### config.mk
export PLATFORM = asap7
export DESIGN_NAME = serial_bit_source
export DESIGN_NICKNAME = d
export VERILOG_FILES = /design/src/rtl/serial_bit_source_pkg.sv /design/src/rtl/serial_bit_source_bit_counter.sv /design/src/rtl/serial_bit_source.sv
export SDC_FILE = /design/constraint.sdc
export NUM_CORES = 1
export LEC_CHECK = 0
export BUFFER_PORTS_ARGS = -buffer_cell BUFx2_ASAP7_75t_R
export CAP_MARGIN = 25
export CORE_MARGIN = 1.2
export CORE_UTILIZATION = 55
export CORNER = BC
export DETAILED_ROUTE_END_ITERATION = 12
export MAX_ROUTING_LAYER = M5
export PLACE_DENSITY = 0.77
export SETUP_SLACK_MARGIN = 30.0
export SYNTH_ARGS = -nofsm -noshare
export SYNTH_HDL_FRONTEND = slang
export SYNTH_HIERARCHICAL = 1
export SYNTH_MINIMUM_KEEP_SIZE = 0
export SYNTH_SLANG_ARGS = --single-unit
### constraint.sdc
# times in ps, capacitances in fF
create_clock -name clk -period 255 [get_ports clk]
set_input_delay 25.5 -clock clk [delete_from_list [all_inputs] [get_ports clk]]
set_output_delay 25.5 -clock clk [all_outputs]
set_load 5 [all_outputs]
### src/rtl/serial_bit_source_pkg.sv
// Shared types and defaults for the serial bit source that feeds the 1101 detector.
package serial_bit_source_pkg;

  localparam int unsigned DEFAULT_WIDTH = 8;

  typedef enum logic {
    IDLE     = 1'b0,
    SHIFTING = 1'b1
  } state_t;

endpackage

### src/rtl/serial_bit_source_bit_counter.sv
// Rollover bit counter: counts 0..MAX_COUNT on enable, wraps to 0, flags the last value.
module serial_bit_source_bit_counter #(
  parameter int unsigned MAX_COUNT = 7,
  parameter int unsigned CNT_W     = 3
) (
  input  logic clk,
  input  logic n_rst,
  input  logic clear,
  input  logic en,
  output logic at_max_c
);

  logic [CNT_W-1:0] count;

  assign at_max_c = (count == CNT_W'(MAX_COUNT));

  // Clear wins over enable; enable at the last value rolls over to zero
  always_ff @(posedge clk or negedge n_rst) begin
    if (!n_rst) begin
      count <= '0;
    end else if (clear) begin
      count <= '0;
    end else if (en) begin
      count <= at_max_c ? '0 : count + CNT_W'(1);
    end
  end

endmodule

### src/rtl/serial_bit_source.sv
// Parallel-to-serial word source with a one-word holding register for gapless streaming
// into the 1101 sequence detector.
module serial_bit_source
  import serial_bit_source_pkg::*;
#(
  parameter int unsigned DATA_WIDTH = DEFAULT_WIDTH,
  parameter bit          MSB_FIRST  = 1'b1,
  parameter bit          IDLE_BIT   = 1'b0
) (
  input  logic                  clk,
  input  logic                  n_rst,
  input  logic                  clear,
  input  logic [DATA_WIDTH-1:0] word_in,
  input  logic                  word_valid,
  output logic                  word_ready,
  input  logic                  shift_en,
  output logic                  serial_out,
  output logic                  bit_valid,
  output logic                  busy
);

  localparam int unsigned CNT_W = $clog2(DATA_WIDTH);

  state_t                state;
  state_t                state_nxt;
  logic [DATA_WIDTH-1:0] hold;
  logic                  hold_full;
  logic [DATA_WIDTH-1:0] shreg;
  logic [DATA_WIDTH-1:0] shreg_shifted_c;
  logic                  next_bit_c;
  logic                  last_bit_c;
  logic                  accept_c;
  logic                  load_c;
  logic                  shift_c;

  assign word_ready = !hold_full;
  assign busy       = hold_full || (state == SHIFTING);
  assign accept_c   = word_valid && !hold_full && !clear;

  generate
    if (MSB_FIRST) begin : g_msb
      assign next_bit_c      = shreg[DATA_WIDTH-1];
      assign shreg_shifted_c = {shreg[DATA_WIDTH-2:0], 1'b0};
    end else begin : g_lsb
      assign next_bit_c      = shreg[0];
      assign shreg_shifted_c = {1'b0, shreg[DATA_WIDTH-1:1]};
    end
  endgenerate

  serial_bit_source_bit_counter #(
    .MAX_COUNT (DATA_WIDTH - 1),
    .CNT_W     (CNT_W)
  ) u_bit_counter (
    .clk      (clk),
    .n_rst    (n_rst),
    .clear    (clear || load_c),
    .en       (shift_c),
    .at_max_c (last_bit_c)
  );

  always_ff @(posedge clk or negedge n_rst) begin
    if (!n_rst) begin
      state <= IDLE;
    end else begin
      state <= state_nxt;
    end
  end

  // Load the shifter from hold when idle, or on the last bit so words stream back-to-back
  always_comb begin
    state_nxt = state;
    load_c    = 1'b0;
    shift_c   = 1'b0;
    if (clear) begin
      state_nxt = IDLE;
    end else begin
      unique case (state)
        IDLE: begin
          if (hold_full) begin
            load_c    = 1'b1;
            state_nxt = SHIFTING;
          end
        end
        SHIFTING: begin
          if (shift_en) begin
            shift_c = 1'b1;
            if (last_bit_c) begin
              if (hold_full) begin
                load_c = 1'b1;
              end else begin
                state_nxt = IDLE;
              end
            end
          end
        end
        default: state_nxt = IDLE;
      endcase
    end
  end

  always_ff @(posedge clk or negedge n_rst) begin
    if (!n_rst) begin
      hold       <= '0;
      hold_full  <= 1'b0;
      shreg      <= '0;
      serial_out <= IDLE_BIT;
      bit_valid  <= 1'b0;
    end else begin
      bit_valid <= shift_c;
      if (clear) begin
        hold_full  <= 1'b0;
        serial_out <= IDLE_BIT;
      end else begin
        if (accept_c) begin
          hold      <= word_in;
          hold_full <= 1'b1;
        end else if (load_c) begin
          hold_full <= 1'b0;
        end
        // serial_out holds its last bit while shifting is stalled
        if (shift_c) begin
          serial_out <= next_bit_c;
        end else if (state == IDLE) begin
          serial_out <= IDLE_BIT;
        end
      end
      if (load_c) begin
        shreg <= hold;
      end else if (shift_c) begin
        shreg <= shreg_shifted_c;
      end
    end
  end

endmodule
### asap7_excerpts/config.mk
# Some lines of asap7/config.mk
# The design's config.mk overrides what is set with ?=.
export DONT_USE_CELLS          = *x1p*_ASAP7* *xp*_ASAP7*
export DONT_USE_CELLS          += SDF* ICG*
export IO_PLACER_H             ?= M4
export IO_PLACER_V             ?= M5
export PLACE_DENSITY ?= 0.60
export MIN_ROUTING_LAYER       ?= M2
export MIN_CLK_ROUTING_LAYER   ?= M4
export MAX_ROUTING_LAYER       ?= M7
### asap7_excerpts/tech.lef
# Some lines of asap7/lef/asap7_tech_1x_201209.lef
LAYER M2
  TYPE ROUTING ;
  DIRECTION HORIZONTAL ;
  WIDTH 0.018 ;
  PITCH 0.045 0.036 ;
END M2
LAYER M3
  TYPE ROUTING ;
  DIRECTION VERTICAL ;
  PITCH 0.036 ;
  WIDTH 0.018 ;
END M3
LAYER M4
  TYPE ROUTING ;
  DIRECTION HORIZONTAL ;
  PITCH 0.048 ;
  WIDTH 0.024 ;
END M4
LAYER M5
  TYPE ROUTING ;
  DIRECTION VERTICAL ;
  PITCH 0.048 ;
  WIDTH 0.024 ;
END M5
LAYER M6
  TYPE ROUTING ;
  DIRECTION HORIZONTAL ;
  PITCH 0.064 ;
  WIDTH 0.032 ;
END M6
LAYER M7
  TYPE ROUTING ;
  DIRECTION VERTICAL ;
  PITCH 0.064 ;
  WIDTH 0.032 ;
  TYPE ROUTING ;
  DIRECTION VERTICAL ;
END M7
# Some lines of asap7/lef/asap7sc7p5t_28_R_1x_220121a.lef
SITE asap7sc7p5t
  CLASS CORE ;
  SIZE 0.054 BY 0.270 ;
END asap7sc7p5t
### asap7_excerpts/setRC.tcl
# Some lines of asap7/setRC.tcl
# Resistance in kohm and capacitance in fF, per um of wire. Final timing uses extracted values instead.
set_layer_rc -layer M2 -resistance 4.62311E-02 -capacitance 1.84542E-01
set_layer_rc -layer M3 -resistance 3.63251E-02 -capacitance 1.53955E-01
set_layer_rc -layer M4 -resistance 2.03083E-02 -capacitance 1.89434E-01
set_layer_rc -layer M5 -resistance 1.93005E-02 -capacitance 1.71593E-01
set_layer_rc -layer M6 -resistance 1.18619E-02 -capacitance 1.76146E-01
set_layer_rc -layer M7 -resistance 1.25311E-02 -capacitance 1.47030E-01
set_wire_rc -signal -resistance 3.23151E-02 -capacitance 1.73323E-01
set_wire_rc -clock -resistance 5.13971E-02 -capacitance 1.44549E-01
### asap7_excerpts/cells.lib
/* An excerpt, not the whole library; the values are those that the flow read. Cells: for some kinds
   of gate, the type with the most total area after synthesis (run 1). It also covers part of the
   worst setup path after synthesis (run 1). Some of that path's arcs have their delay table, in
   full. All files have the units and conditions of the first. Other cells, attributes and tables
   are omitted. */
/* asap7/lib/NLDM/asap7sc7p5t_AO_RVT_FF_nldm_211120.lib.gz */
library (asap7sc7p5t_AO_RVT_FF_nldm_211120) {
  delay_model : table_lookup;
  capacitive_load_unit (1,ff);
  leakage_power_unit : "1pW";
  time_unit : "1ps";
  voltage_unit : "1V";
  input_threshold_pct_fall : 50;
  input_threshold_pct_rise : 50;
  nom_temperature : 0;
  nom_voltage : 0.77;
  output_threshold_pct_fall : 50;
  output_threshold_pct_rise : 50;
  slew_lower_threshold_pct_fall : 10;
  slew_lower_threshold_pct_rise : 10;
  slew_upper_threshold_pct_fall : 90;
  slew_upper_threshold_pct_rise : 90;
  operating_conditions (PVT_0P77V_0C) {
    process : 1;
    temperature : 0;
    voltage : 0.77;
  }
  lu_table_template (delay_template_7x7_x1) {
    variable_1 : input_net_transition;
    variable_2 : total_output_net_capacitance;
  }
  cell (AO21x2_ASAP7_75t_R) {
    area : 0.10206;
    pin (Y) {
      direction : output;
      function : "(A1 * A2) + (B)";
      max_capacitance : 92.16;
      timing () {
        related_pin : "A2";
        timing_sense : positive_unate;
        timing_type : combinational;
        cell_fall (delay_template_7x7_x1) {
          index_1 ("5, 10, 20, 40, 80, 160, 320");
          index_2 ("1.44, 2.88, 5.76, 11.52, 23.04, 46.08, 92.16");
          values ( \
            "16.7343, 19.2061, 23.3113, 30.533, 44.1168, 70.8559, 124.174", \
            "18.0613, 20.5338, 24.6547, 31.8668, 45.4693, 72.2183, 125.54", \
            "21.1075, 23.5467, 27.6445, 34.8209, 48.4105, 75.1648, 128.49", \
            "25.8621, 28.4088, 32.6052, 39.9467, 53.5583, 80.3119, 133.636", \
            "32.5199, 35.1963, 39.4532, 46.8562, 60.6122, 87.4001, 140.715", \
            "41.918, 44.8302, 49.3718, 56.8789, 70.5378, 97.3706, 150.884", \
            "55.5977, 58.8653, 63.8751, 71.8558, 85.725, 112.469, 165.646" \
          );
        }
      }
    }
    pin (A1) {
      direction : input;
      capacitance : 0.619635;
    }
    pin (A2) {
      direction : input;
      capacitance : 0.635558;
    }
    pin (B) {
      direction : input;
      capacitance : 0.635811;
    }
  }
  cell (AO31x2_ASAP7_75t_R) {
    area : 0.23328;
    leakage_power () {
      value : 141.733;
    }
    pin (Y) {
      direction : output;
      function : "(A1 * A2 * A3) + (B)";
      max_capacitance : 92.16;
    }
    pin (A1) {
      direction : input;
      capacitance : 1.23661;
    }
    pin (A2) {
      direction : input;
      capacitance : 1.15767;
    }
    pin (A3) {
      direction : input;
      capacitance : 1.1476;
    }
    pin (B) {
      direction : input;
      capacitance : 0.995971;
    }
  }
}
/* asap7/lib/NLDM/asap7sc7p5t_INVBUF_RVT_FF_nldm_220122.lib.gz */
library (asap7sc7p5t_INVBUF_RVT_FF_nldm_211120) {
  lu_table_template (delay_template_7x7_x1) {
    variable_1 : input_net_transition;
    variable_2 : total_output_net_capacitance;
  }
  cell (INVx1_ASAP7_75t_R) {
    area : 0.04374;
    leakage_power () {
      value : 32.6162;
    }
    pin (Y) {
      direction : output;
      function : "!A";
      max_capacitance : 46.08;
      timing () {
        related_pin : "A";
        timing_sense : negative_unate;
        timing_type : combinational;
        cell_fall (delay_template_7x7_x1) {
          index_1 ("5, 10, 20, 40, 80, 160, 320");
          index_2 ("0.72, 1.44, 2.88, 5.76, 11.52, 23.04, 46.08");
          values ( \
            "4.69356, 6.37879, 9.72935, 16.3992, 29.7051, 56.2699, 109.458", \
            "5.91043, 7.93671, 11.3697, 17.9746, 31.2557, 57.8164, 110.967", \
            "7.4414, 10.1602, 14.3589, 21.2492, 34.4354, 61.0358, 114.182", \
            "9.35102, 13.0167, 18.6943, 27.2499, 40.9069, 67.4718, 120.526", \
            "11.6061, 16.525, 24.021, 35.6269, 53.035, 80.1167, 133.667", \
            "14.0438, 20.6049, 30.6629, 45.8437, 69.4384, 104.651, 159.314", \
            "15.9662, 24.7547, 38.2493, 58.9832, 90.5531, 137.12, 207.424" \
          );
        }
      }
    }
    pin (A) {
      direction : input;
      capacitance : 0.683716;
    }
  }
}
/* asap7/lib/NLDM/asap7sc7p5t_SIMPLE_RVT_FF_nldm_211120.lib.gz */
library (asap7sc7p5t_SIMPLE_RVT_FF_nldm_250407) {
  cell (AND4x1_ASAP7_75t_R) {
    area : 0.10206;
    cell_leakage_power : 60.849;
    leakage_power () {
      value : 60.849;
    }
    pin (Y) {
      direction : output;
      function : "(A * B * C * D)";
      max_capacitance : 46.08;
    }
    pin (A) {
      direction : input;
      capacitance : 0.65759;
    }
    pin (B) {
      direction : input;
      capacitance : 0.613859;
    }
    pin (C) {
      direction : input;
      capacitance : 0.612111;
    }
    pin (D) {
      direction : input;
      capacitance : 0.630056;
    }
  }
}
/* asap7/lib/NLDM/asap7sc7p5t_SEQ_RVT_FF_nldm_220123.lib */
library (asap7sc7p5t_SEQ_RVT_FF_nldm_220123) {
  cell (DFFASRHQNx1_ASAP7_75t_R) {
    area : 0.37908;
    leakage_power () {
      value : 190.671;
    }
    pin (QN) {
      direction : output;
      function : "IQN";
      max_capacitance : 46.08;
    }
    pin (CLK) {
      direction : input;
      capacitance : 0.503152;
    }
    pin (D) {
      direction : input;
      capacitance : 0.623429;
    }
    pin (RESETN) {
      direction : input;
      capacitance : 0.802909;
    }
    pin (SETN) {
      direction : input;
      capacitance : 1.16446;
    }
    ff (IQN,IQNN) {
      clear : "!SETN";
      clocked_on : "CLK";
      next_state : "!D";
      preset : "!RESETN";
    }
  }
}
-- The excerpt's cells in the synthesized netlist (run 1)
- cells by type (cell ; number ; area (um2)):
    DFFASRHQNx1 ; 23 ; 8.719
    AND4x1 ; 17 ; 1.735
    AO31x2 ; 7 ; 1.633
    INVx1 ; 26 ; 1.137
    AO21x2 ; 3 ; 0.306
    other types (18) ; 53 ; 5.336
    total ; 129 ; 18.867

-- Cell delays on the worst setup path before layout (run 1)
OpenSTA, ideal clock, no wires.
- path kind: register to register
- launch clock arrival: 0.0 ps
- arc by arc (cell ; arc ; edges ; input transition (ps) ; load (fF) ; cell delay (ps)):
    DFFASRHQNx1 ; CLK->QN ; rise->rise ; 0.0 ; 5.17 ; 52.5
    OR3x1 ; C->Y ; rise->rise ; 40.5 ; 0.68 ; 17.7
    INVx1 ; A->Y ; rise->fall ; 7.5 ; 0.64 ; 5.1
    AO21x2 ; A2->Y ; fall->fall ; 5.5 ; 3.85 ; 20.7
    BUFx6f ; A->Y ; fall->fall ; 14.0 ; 6.67 ; 16.6
    AO21x2 ; A2->Y ; fall->fall ; 9.2 ; 3.03 ; 20.5
    INVx1 ; A->Y ; fall->rise ; 12.0 ; 1.83 ; 10.4
    AND4x1 ; B->Y ; rise->rise ; 14.0 ; 0.63 ; 21.7
    AO21x2 ; B->Y ; rise->rise ; 10.0 ; 0.62 ; 12.1
- arrival: 177.4 ps
- data required time: 240.4 ps
- slack: 63.0 ps

==> impl_results.md, run 1 <==
- Leak pwr: 8.63 nW
- Share of cells above drive strength 1: 23.9%
- R2r startpoint: u_bit_counter/count[0]$_DFFE_PN0P_
- Deepest clock path buffer count: 2
- Slew @ Worst Pin: 73.2 ps
- Slowest cell on crit path: DFFASRHQNx1
- CP max FO: 11
- Worst-path clk slew: 28 ps
- Overall Power: 0.000331 W
- Syn Inst Count: 129
- Type of destination of the critical path: flip-flop
- Crit path DAT: 225 ps
- Most frequent cell after synthesis: INVx1
- Pins Over Slew Limit: 0
- Area of the multi-input gates: 7.90 sq um
- Async SR Flop Fraction: 100%
- Antenna-violating nets left: 0
- # rows: 21
- Die ar.: 68.2 sq um
- Reg area: 8.72 sq um
- CP peak stage delay: 61 ps
- CTS resizes: 0
- Non-filler cells, final: 205
- Num Clock Sinks: 23
- Diode count: 0
- Layout area overhead: 14.8%
- Reg2Reg Depth: 7
- Final Skew: 2.69 ps
- Remaining DRCs: 0
- Unique masters post-synth: 23
- GRT Resource Usage Total: 7.49%
- DR pass1 iterations: 3
- GP Congestion: 0.514
- Mapped Avg Cell Area: 0.146 sq um
- First-pass GRT wire length: 510 um
- Cell repeated most along the worst path: AO21x2
- Initial DRC Count: 18
- Dpl cells: 200
- Top post-synthesis cells by area: DFFASRHQNx1 46%, AND4x1 9.2%, AO31x2 8.7%
- Worst skew pair latency: 35 ps
- Post-synthesis sequential area ratio: 46.2%
- Drt wl/cell: 1.50 um
- Gr ovfl total: 0
- Cell area power density: 15300 mW/mm^2
- Setup violations, final: 0
- Peak Freq: 5.01 GHz
- Unrepaired setup endpoints after global routing: false
- Max cap viols: 0
- PortBufs: 16
- Rel. slew slack: 77.1%
- Critical Path RT: 281 ps
- Die width: 8.26 um
- Fin Hold WS: 4.95 ps
- Worst Slack Setup Final: 55.3 ps
- FF-to-FF setup slack: 55 ps
- Worst Hold Class: primary input to flip-flop
- Register bit total from synthesis: 23
- Clock tree from TritonCTS: done
- Nets: 177
- Synth Cell Area: 18.9 sq um
- Cell accounting for the most synthesized area: DFFASRHQNx1
- Worst vdd ir: 8.50 mV
- Crit Path Category: flip-flop to flip-flop
- RR Endpoint: u_bit_counter/count[2]$_DFFE_PN0P_
- Hold Path End: state$_DFF_PN0_
- Initial Util: 57.6%
- Post-Route WL: 307 um
- Vias in the first global route: 1173
- IO Pins: 17
- Worst path cell trace: OR3x1, INVx1, AO21x2, AO21x2, INVx1, AND4x1, AO21x2
- Clock period minus worst slack: 200 ps
- Area of the core: 32.8 sq um
- Post-synth top cells: 26 x INVx1, 23 x DFFASRHQNx1, 17 x AND4x1
- HP Start: clear
- Top cell type's share of synthesized area: 46.2%
- Outcome: finished clean
- DP Worst Slack: 58.4 ps
- Clock buffer count from CTS: 3
- Filler cell count: 172
- Final hold violation count: 0
- Fin crit share: 78.3%
- Clk Tree Root Cell: BUFx2
- Critical path launch point type: flip-flop
- YS warnings: 33
- Die Y: 8.26 um
- HPWL Detailed: 227 um
- Ys flop type: DFFASRHQNx1
- Hold path depth: 2
- Setup TNS: 0 ps
- Largest net degree at the start of global routing: 24
- Vias/cell: 6.17
- H-tree Lvls: 1
- Vias: 1264
[cell families (layout without fill, tap and decap cells)]
family / after synthesis / in the layout / synth area share, %
AND/OR/NAND/NOR: 36 / 36 / 19.9
buffers and inverters: 36 / 49 / 11.4
AO/OA/AOI/OAI: 31 / 31 / 21.1
flip-flops: 23 / 23 / 46.2
other: 2 / 23 / 0.464
XOR/XNOR: 1 / 1 / 0.850
[metal layers]
metal	up-vias	wire length (um)	global-route usage, %	part of all wire (%)
M7	-	0	-	0
M6	0	0	-	0
M5	0	9	1.83	2.9
M4	10	20	1.83	6.5
M3	62	155	11.5	50
M2	708	122	12.8	40
M1	484	-	-	-
[where the power goes]
part | internal, W | switching [W] | total [W] | leakage, nW
sequential | 0.000144 | 0.0000129 | 0.000157 | 2.58
combinational | 0.0000535 | 0.0000583 | 0.000112 | 5.87
clock | 0.0000211 | 0.0000406 | 0.0000617 | 0.174
total | 0.000219 | 0.000112 | 0.000331 | 8.63
[layout make-up]
type,instances,share of cell area (%)
clock buffers,4,1.35
inverters,27,5.52
tie cells,23,4.64
multi-input cells,68,36.5
repair buffers,18,6.12
well taps,42,5.65
flip-flops and latches,23,40.2
[placed cells by master, fill, tap and decap left out, types with 2 or more instances in the layout]
cell type	count
AO21x2	3
AO31x2	7
AO21x1	14
NOR2x1	2
AND2x2	2
OR4x1	7
DFFASRHQNx1	23
BUFx2	21
NAND2x1	3
AOI21x1	5
OR3x1	2
TIEHIx1	23
AND4x1	17
INVx1	26
[state kept, by name, summed over array words and instances (netlist names)]
signal / flops
hold: 8
shreg: 8
hold_full: 1
state: 1
serial_out: 1
bit_valid: 1
u_bit_counter/count: 3
[worst max-delay path, delay by kind of cell (launching register included)]
family / cells / cell delay [ps]
compound gates: 3 / 68
buf+inv: 2 / 18
flops: 1 / 61
simple gates: 2 / 41
[how the worst max path moves through the flow]
stage	slack, ps	from	endpoint	cells past startpoint
3_5_place_dp	58	u_bit_counter/count[0]$_DFFE_PN0P_	u_bit_counter/count[2]$_DFFE_PN0P_	7
6_report	55	u_bit_counter/count[0]$_DFFE_PN0P_	u_bit_counter/count[2]$_DFFE_PN0P_	7
2_1_floorplan	63	u_bit_counter/count[0]$_DFFE_PN0P_	u_bit_counter/count[2]$_DFFE_PN0P_	8
5_1_grt	51	u_bit_counter/count[0]$_DFFE_PN0P_	u_bit_counter/count[2]$_DFFE_PN0P_	7
4_1_cts	57	u_bit_counter/count[0]$_DFFE_PN0P_	u_bit_counter/count[2]$_DFFE_PN0P_	7
3_3_place_gp	64	u_bit_counter/count[0]$_DFFE_PN0P_	u_bit_counter/count[2]$_DFFE_PN0P_	7
[repair_timing]
action | 4_1_cts | 5_1_grt
hold endpoints to repair | 23 | 0
setup buffers | 0 | 0
hold buffers | 1 | 0
[metrics by stage]
stage | area, sq um | util [%]
floorplan | 19.8 | -
CTS | 21.7 | 66.1
detailed placement | 21.3 | 65.0
finish | 21.7 | 66.1
global route | 21.7 | 66.1
global placement | 21.3 | 65.0
No activity file was read; power rests on OpenSTA's default activity.
==> run 2, diff against run 1 <==
--- a/config.mk
+++ b/config.mk
@@ -8,7 +8,7 @@
 export BUFFER_PORTS_ARGS = -buffer_cell BUFx2_ASAP7_75t_R
 export CAP_MARGIN = 25
 export CORE_MARGIN = 1.2
-export CORE_UTILIZATION = 55
+export CORE_UTILIZATION = 52
 export CORNER = BC
 export DETAILED_ROUTE_END_ITERATION = 12
 export MAX_ROUTING_LAYER = M5
==> constraint.sdc (replaced) <==
# times in ps, capacitances in fF
create_clock -name clk -period 175 [get_ports clk]
set_input_delay 17.5 -clock clk [delete_from_list [all_inputs] [get_ports clk]]
set_output_delay 17.5 -clock clk [all_outputs]
set_load 5 [all_outputs]
==> impl_results.md, run 2 (synthesis results as in run 1) <==
- Outcome: finished clean
- Gr ovfl total: 0
- Drt wl/cell: 1.46 um
- DR pass1 iterations: 2
- CP max FO: 5
- Worst path cell trace: OR3x1, INVx1, AO21x2, BUFx6f, AND4x1, AO31x2
- Antenna-violating nets left: 0
- Die Y: 8.42 um
- First-pass GRT wire length: 563 um
- Top flop regs: hold x8, shreg x8, u_bit_counter/count x3
- Setup violations, final: 0
- H-tree Lvls: 1
- Clock share of power: 17.5%
- Vias/cell: 5.86
- Psw: 0.000169 W
- GRT Resource Usage Total: 8.23%
- RR Endpoint: shreg[6]$_DFFE_PN0P_
- FF-to-FF setup slack: 11 ps
- Layout area overhead: 26.9%
- Area of the core: 33.7 sq um
- Remaining DRCs: 0
- Largest net degree at the start of global routing: 24
- Worst-path clk slew: 27 ps
- Nets: 200
- R2r startpoint: u_bit_counter/count[1]$_DFFE_PN0P_
- Type of destination of the critical path: flip-flop
- Worst skew pair latency: 36 ps
- Clock tree from TritonCTS: done
- # rows: 21
- Slowest cell on crit path: DFFASRHQNx1
- Die width: 8.42 um
- Vias: 1336
- Rel. slew slack: 77.2%
- Pins Over Slew Limit: 0
- Reg2Reg Depth: 6
- Crit Path Category: flip-flop to flip-flop
- Leak pwr: 11.2 nW
- Sequential share of power: 44.9%
- Setup TNS: 0 ps
- Hold path depth: 3
- Initial Util: 56.0%
- Share of cells above drive strength 1: 34.4%
- Final hold violation count: 0
- Peak Freq: 6.09 GHz
- Diode count: 0
- HPWL Detailed: 239 um
- GP Congestion: 0.494
- Pint: 0.000338 W
- Fin crit share: 93.9%
- DP Worst Slack: 14.3 ps
- IO Pins: 17
- Clock period minus worst slack: 164 ps
- Final Skew: 2.75 ps
- Crit path DAT: 190 ps
- Unrepaired setup endpoints after global routing: true
- Post-Route WL: 332 um
- Die ar.: 70.9 sq um
- Deepest clock path buffer count: 2
- HP Start: word_in[5]
- CP peak stage delay: 47 ps
- Critical Path RT: 200 ps
- Max cap viols: 0
- Sw frac: 33.3%
- Initial DRC Count: 41
- Clock buffer count from CTS: 3
- Worst vdd ir: 5.53 mV
- Critical path launch point type: flip-flop
- Comb power frac: 37.6%
- Hold Path End: hold[5]$_DFFE_PN0P_
- Slew @ Worst Pin: 73.1 ps
- Clk Tree Root Cell: BUFx2
- PortBufs: 16
- Worst Hold Class: primary input to flip-flop
- Num Clock Sinks: 23
- Vias in the first global route: 1258
- Cell area power density: 21200 mW/mm^2
- Leading cell types in the layout, fill and taps excluded: 25 x INVx1, 25 x BUFx2, 23 x DFFASRHQNx1, 23 x TIEHIx1, 17 x AND4x1
- Worst Slack Setup Final: 10.7 ps
-- run 2: metal layers --
metal	up-vias	wire length, um	global-route usage, %
M7	-	0	-
M5	0	9	2.61
M6	0	0	-
M3	68	172	12.9
M2	730	124	13.6
M4	9	26	1.73
M1	529	-	-
-- run 2: timing repair --
action                                 4_1_cts  5_1_grt
resized for setup                            6        4
pin swaps                                    8        4
hold buffers                                 2        4
endpoints found under the hold margin       24        7
setup buffers                                5        4
setup endpoints to repair                   11       20
gates cloned                                 1        0
-- run 2: how the worst max path moves through the flow --
stage,slack (ps),endpoint,startpoint
6_report,11,shreg[6]$_DFFE_PN0P_,u_bit_counter/count[1]$_DFFE_PN0P_
5_1_grt,6,shreg[1]$_DFFE_PN0P_,u_bit_counter/count[1]$_DFFE_PN0P_
4_1_cts,12,shreg[1]$_DFFE_PN0P_,u_bit_counter/count[1]$_DFFE_PN0P_
3_5_place_dp,14,shreg[4]$_DFFE_PN0P_,u_bit_counter/count[1]$_DFFE_PN0P_
3_3_place_gp,15,shreg[4]$_DFFE_PN0P_,u_bit_counter/count[1]$_DFFE_PN0P_
2_1_floorplan,-13,u_bit_counter/count[2]$_DFFE_PN0P_,u_bit_counter/count[0]$_DFFE_PN0P_
-- run 2: per-stage QoR --
step | hold slack, ps | std cells | utilization (%) | total power (W) | instance area [sq um]
2_1_floorplan | 0.597 | 150 | - | 0.000380 | 19.8
3_3_place_gp | 29.5 | 208 | 65.5 | 0.000401 | 22.1
3_5_place_dp | 29.4 | 208 | 65.5 | 0.000404 | 22.1
4_1_cts | 0.174 | 220 | 68.8 | 0.000498 | 23.2
5_1_grt | 0.314 | 228 | 71.1 | 0.000525 | 23.9
6_report | 1.59 | 228 | 71.1 | 0.000507 | 23.9
-- run 2: worst max-delay path: cells and delay by family (launching register included) --
| family | cells | cell delay, ps |
|---|---|---|
| AOI/OAI and AO/OA | 2 | 38 |
| buffers and inverters | 2 | 22 |
| DFF | 1 | 47 |
| and+or+nand+nor | 2 | 47 |
-- run 2: area by class of cell --
| type | count | area, sq um |
|---|---|---|
| Sequential cell | 23 | 8.72 |
| Fill cell | 172 | 9.74 |
| Inverter | 27 | 1.21 |
| Clock buffer | 4 | 0.292 |
| Tap cell | 42 | 1.22 |
| Tie cell | 23 | 1.01 |
| Multi-Input combinational cell | 68 | 7.98 |
| Timing Repair Buffer | 41 | 3.51 |
-- run 2: power groups by stage --
stage          Clock [W]  Combinational, W  Sequential [W]
4_1_cts        0.0000891          0.000181        0.000228
6_report       0.0000888          0.000190        0.000227
3_5_place_dp           0          0.000171        0.000233
2_1_floorplan          0          0.000148        0.000232
5_1_grt        0.0000963          0.000200        0.000229
3_3_place_gp           0          0.000169        0.000232
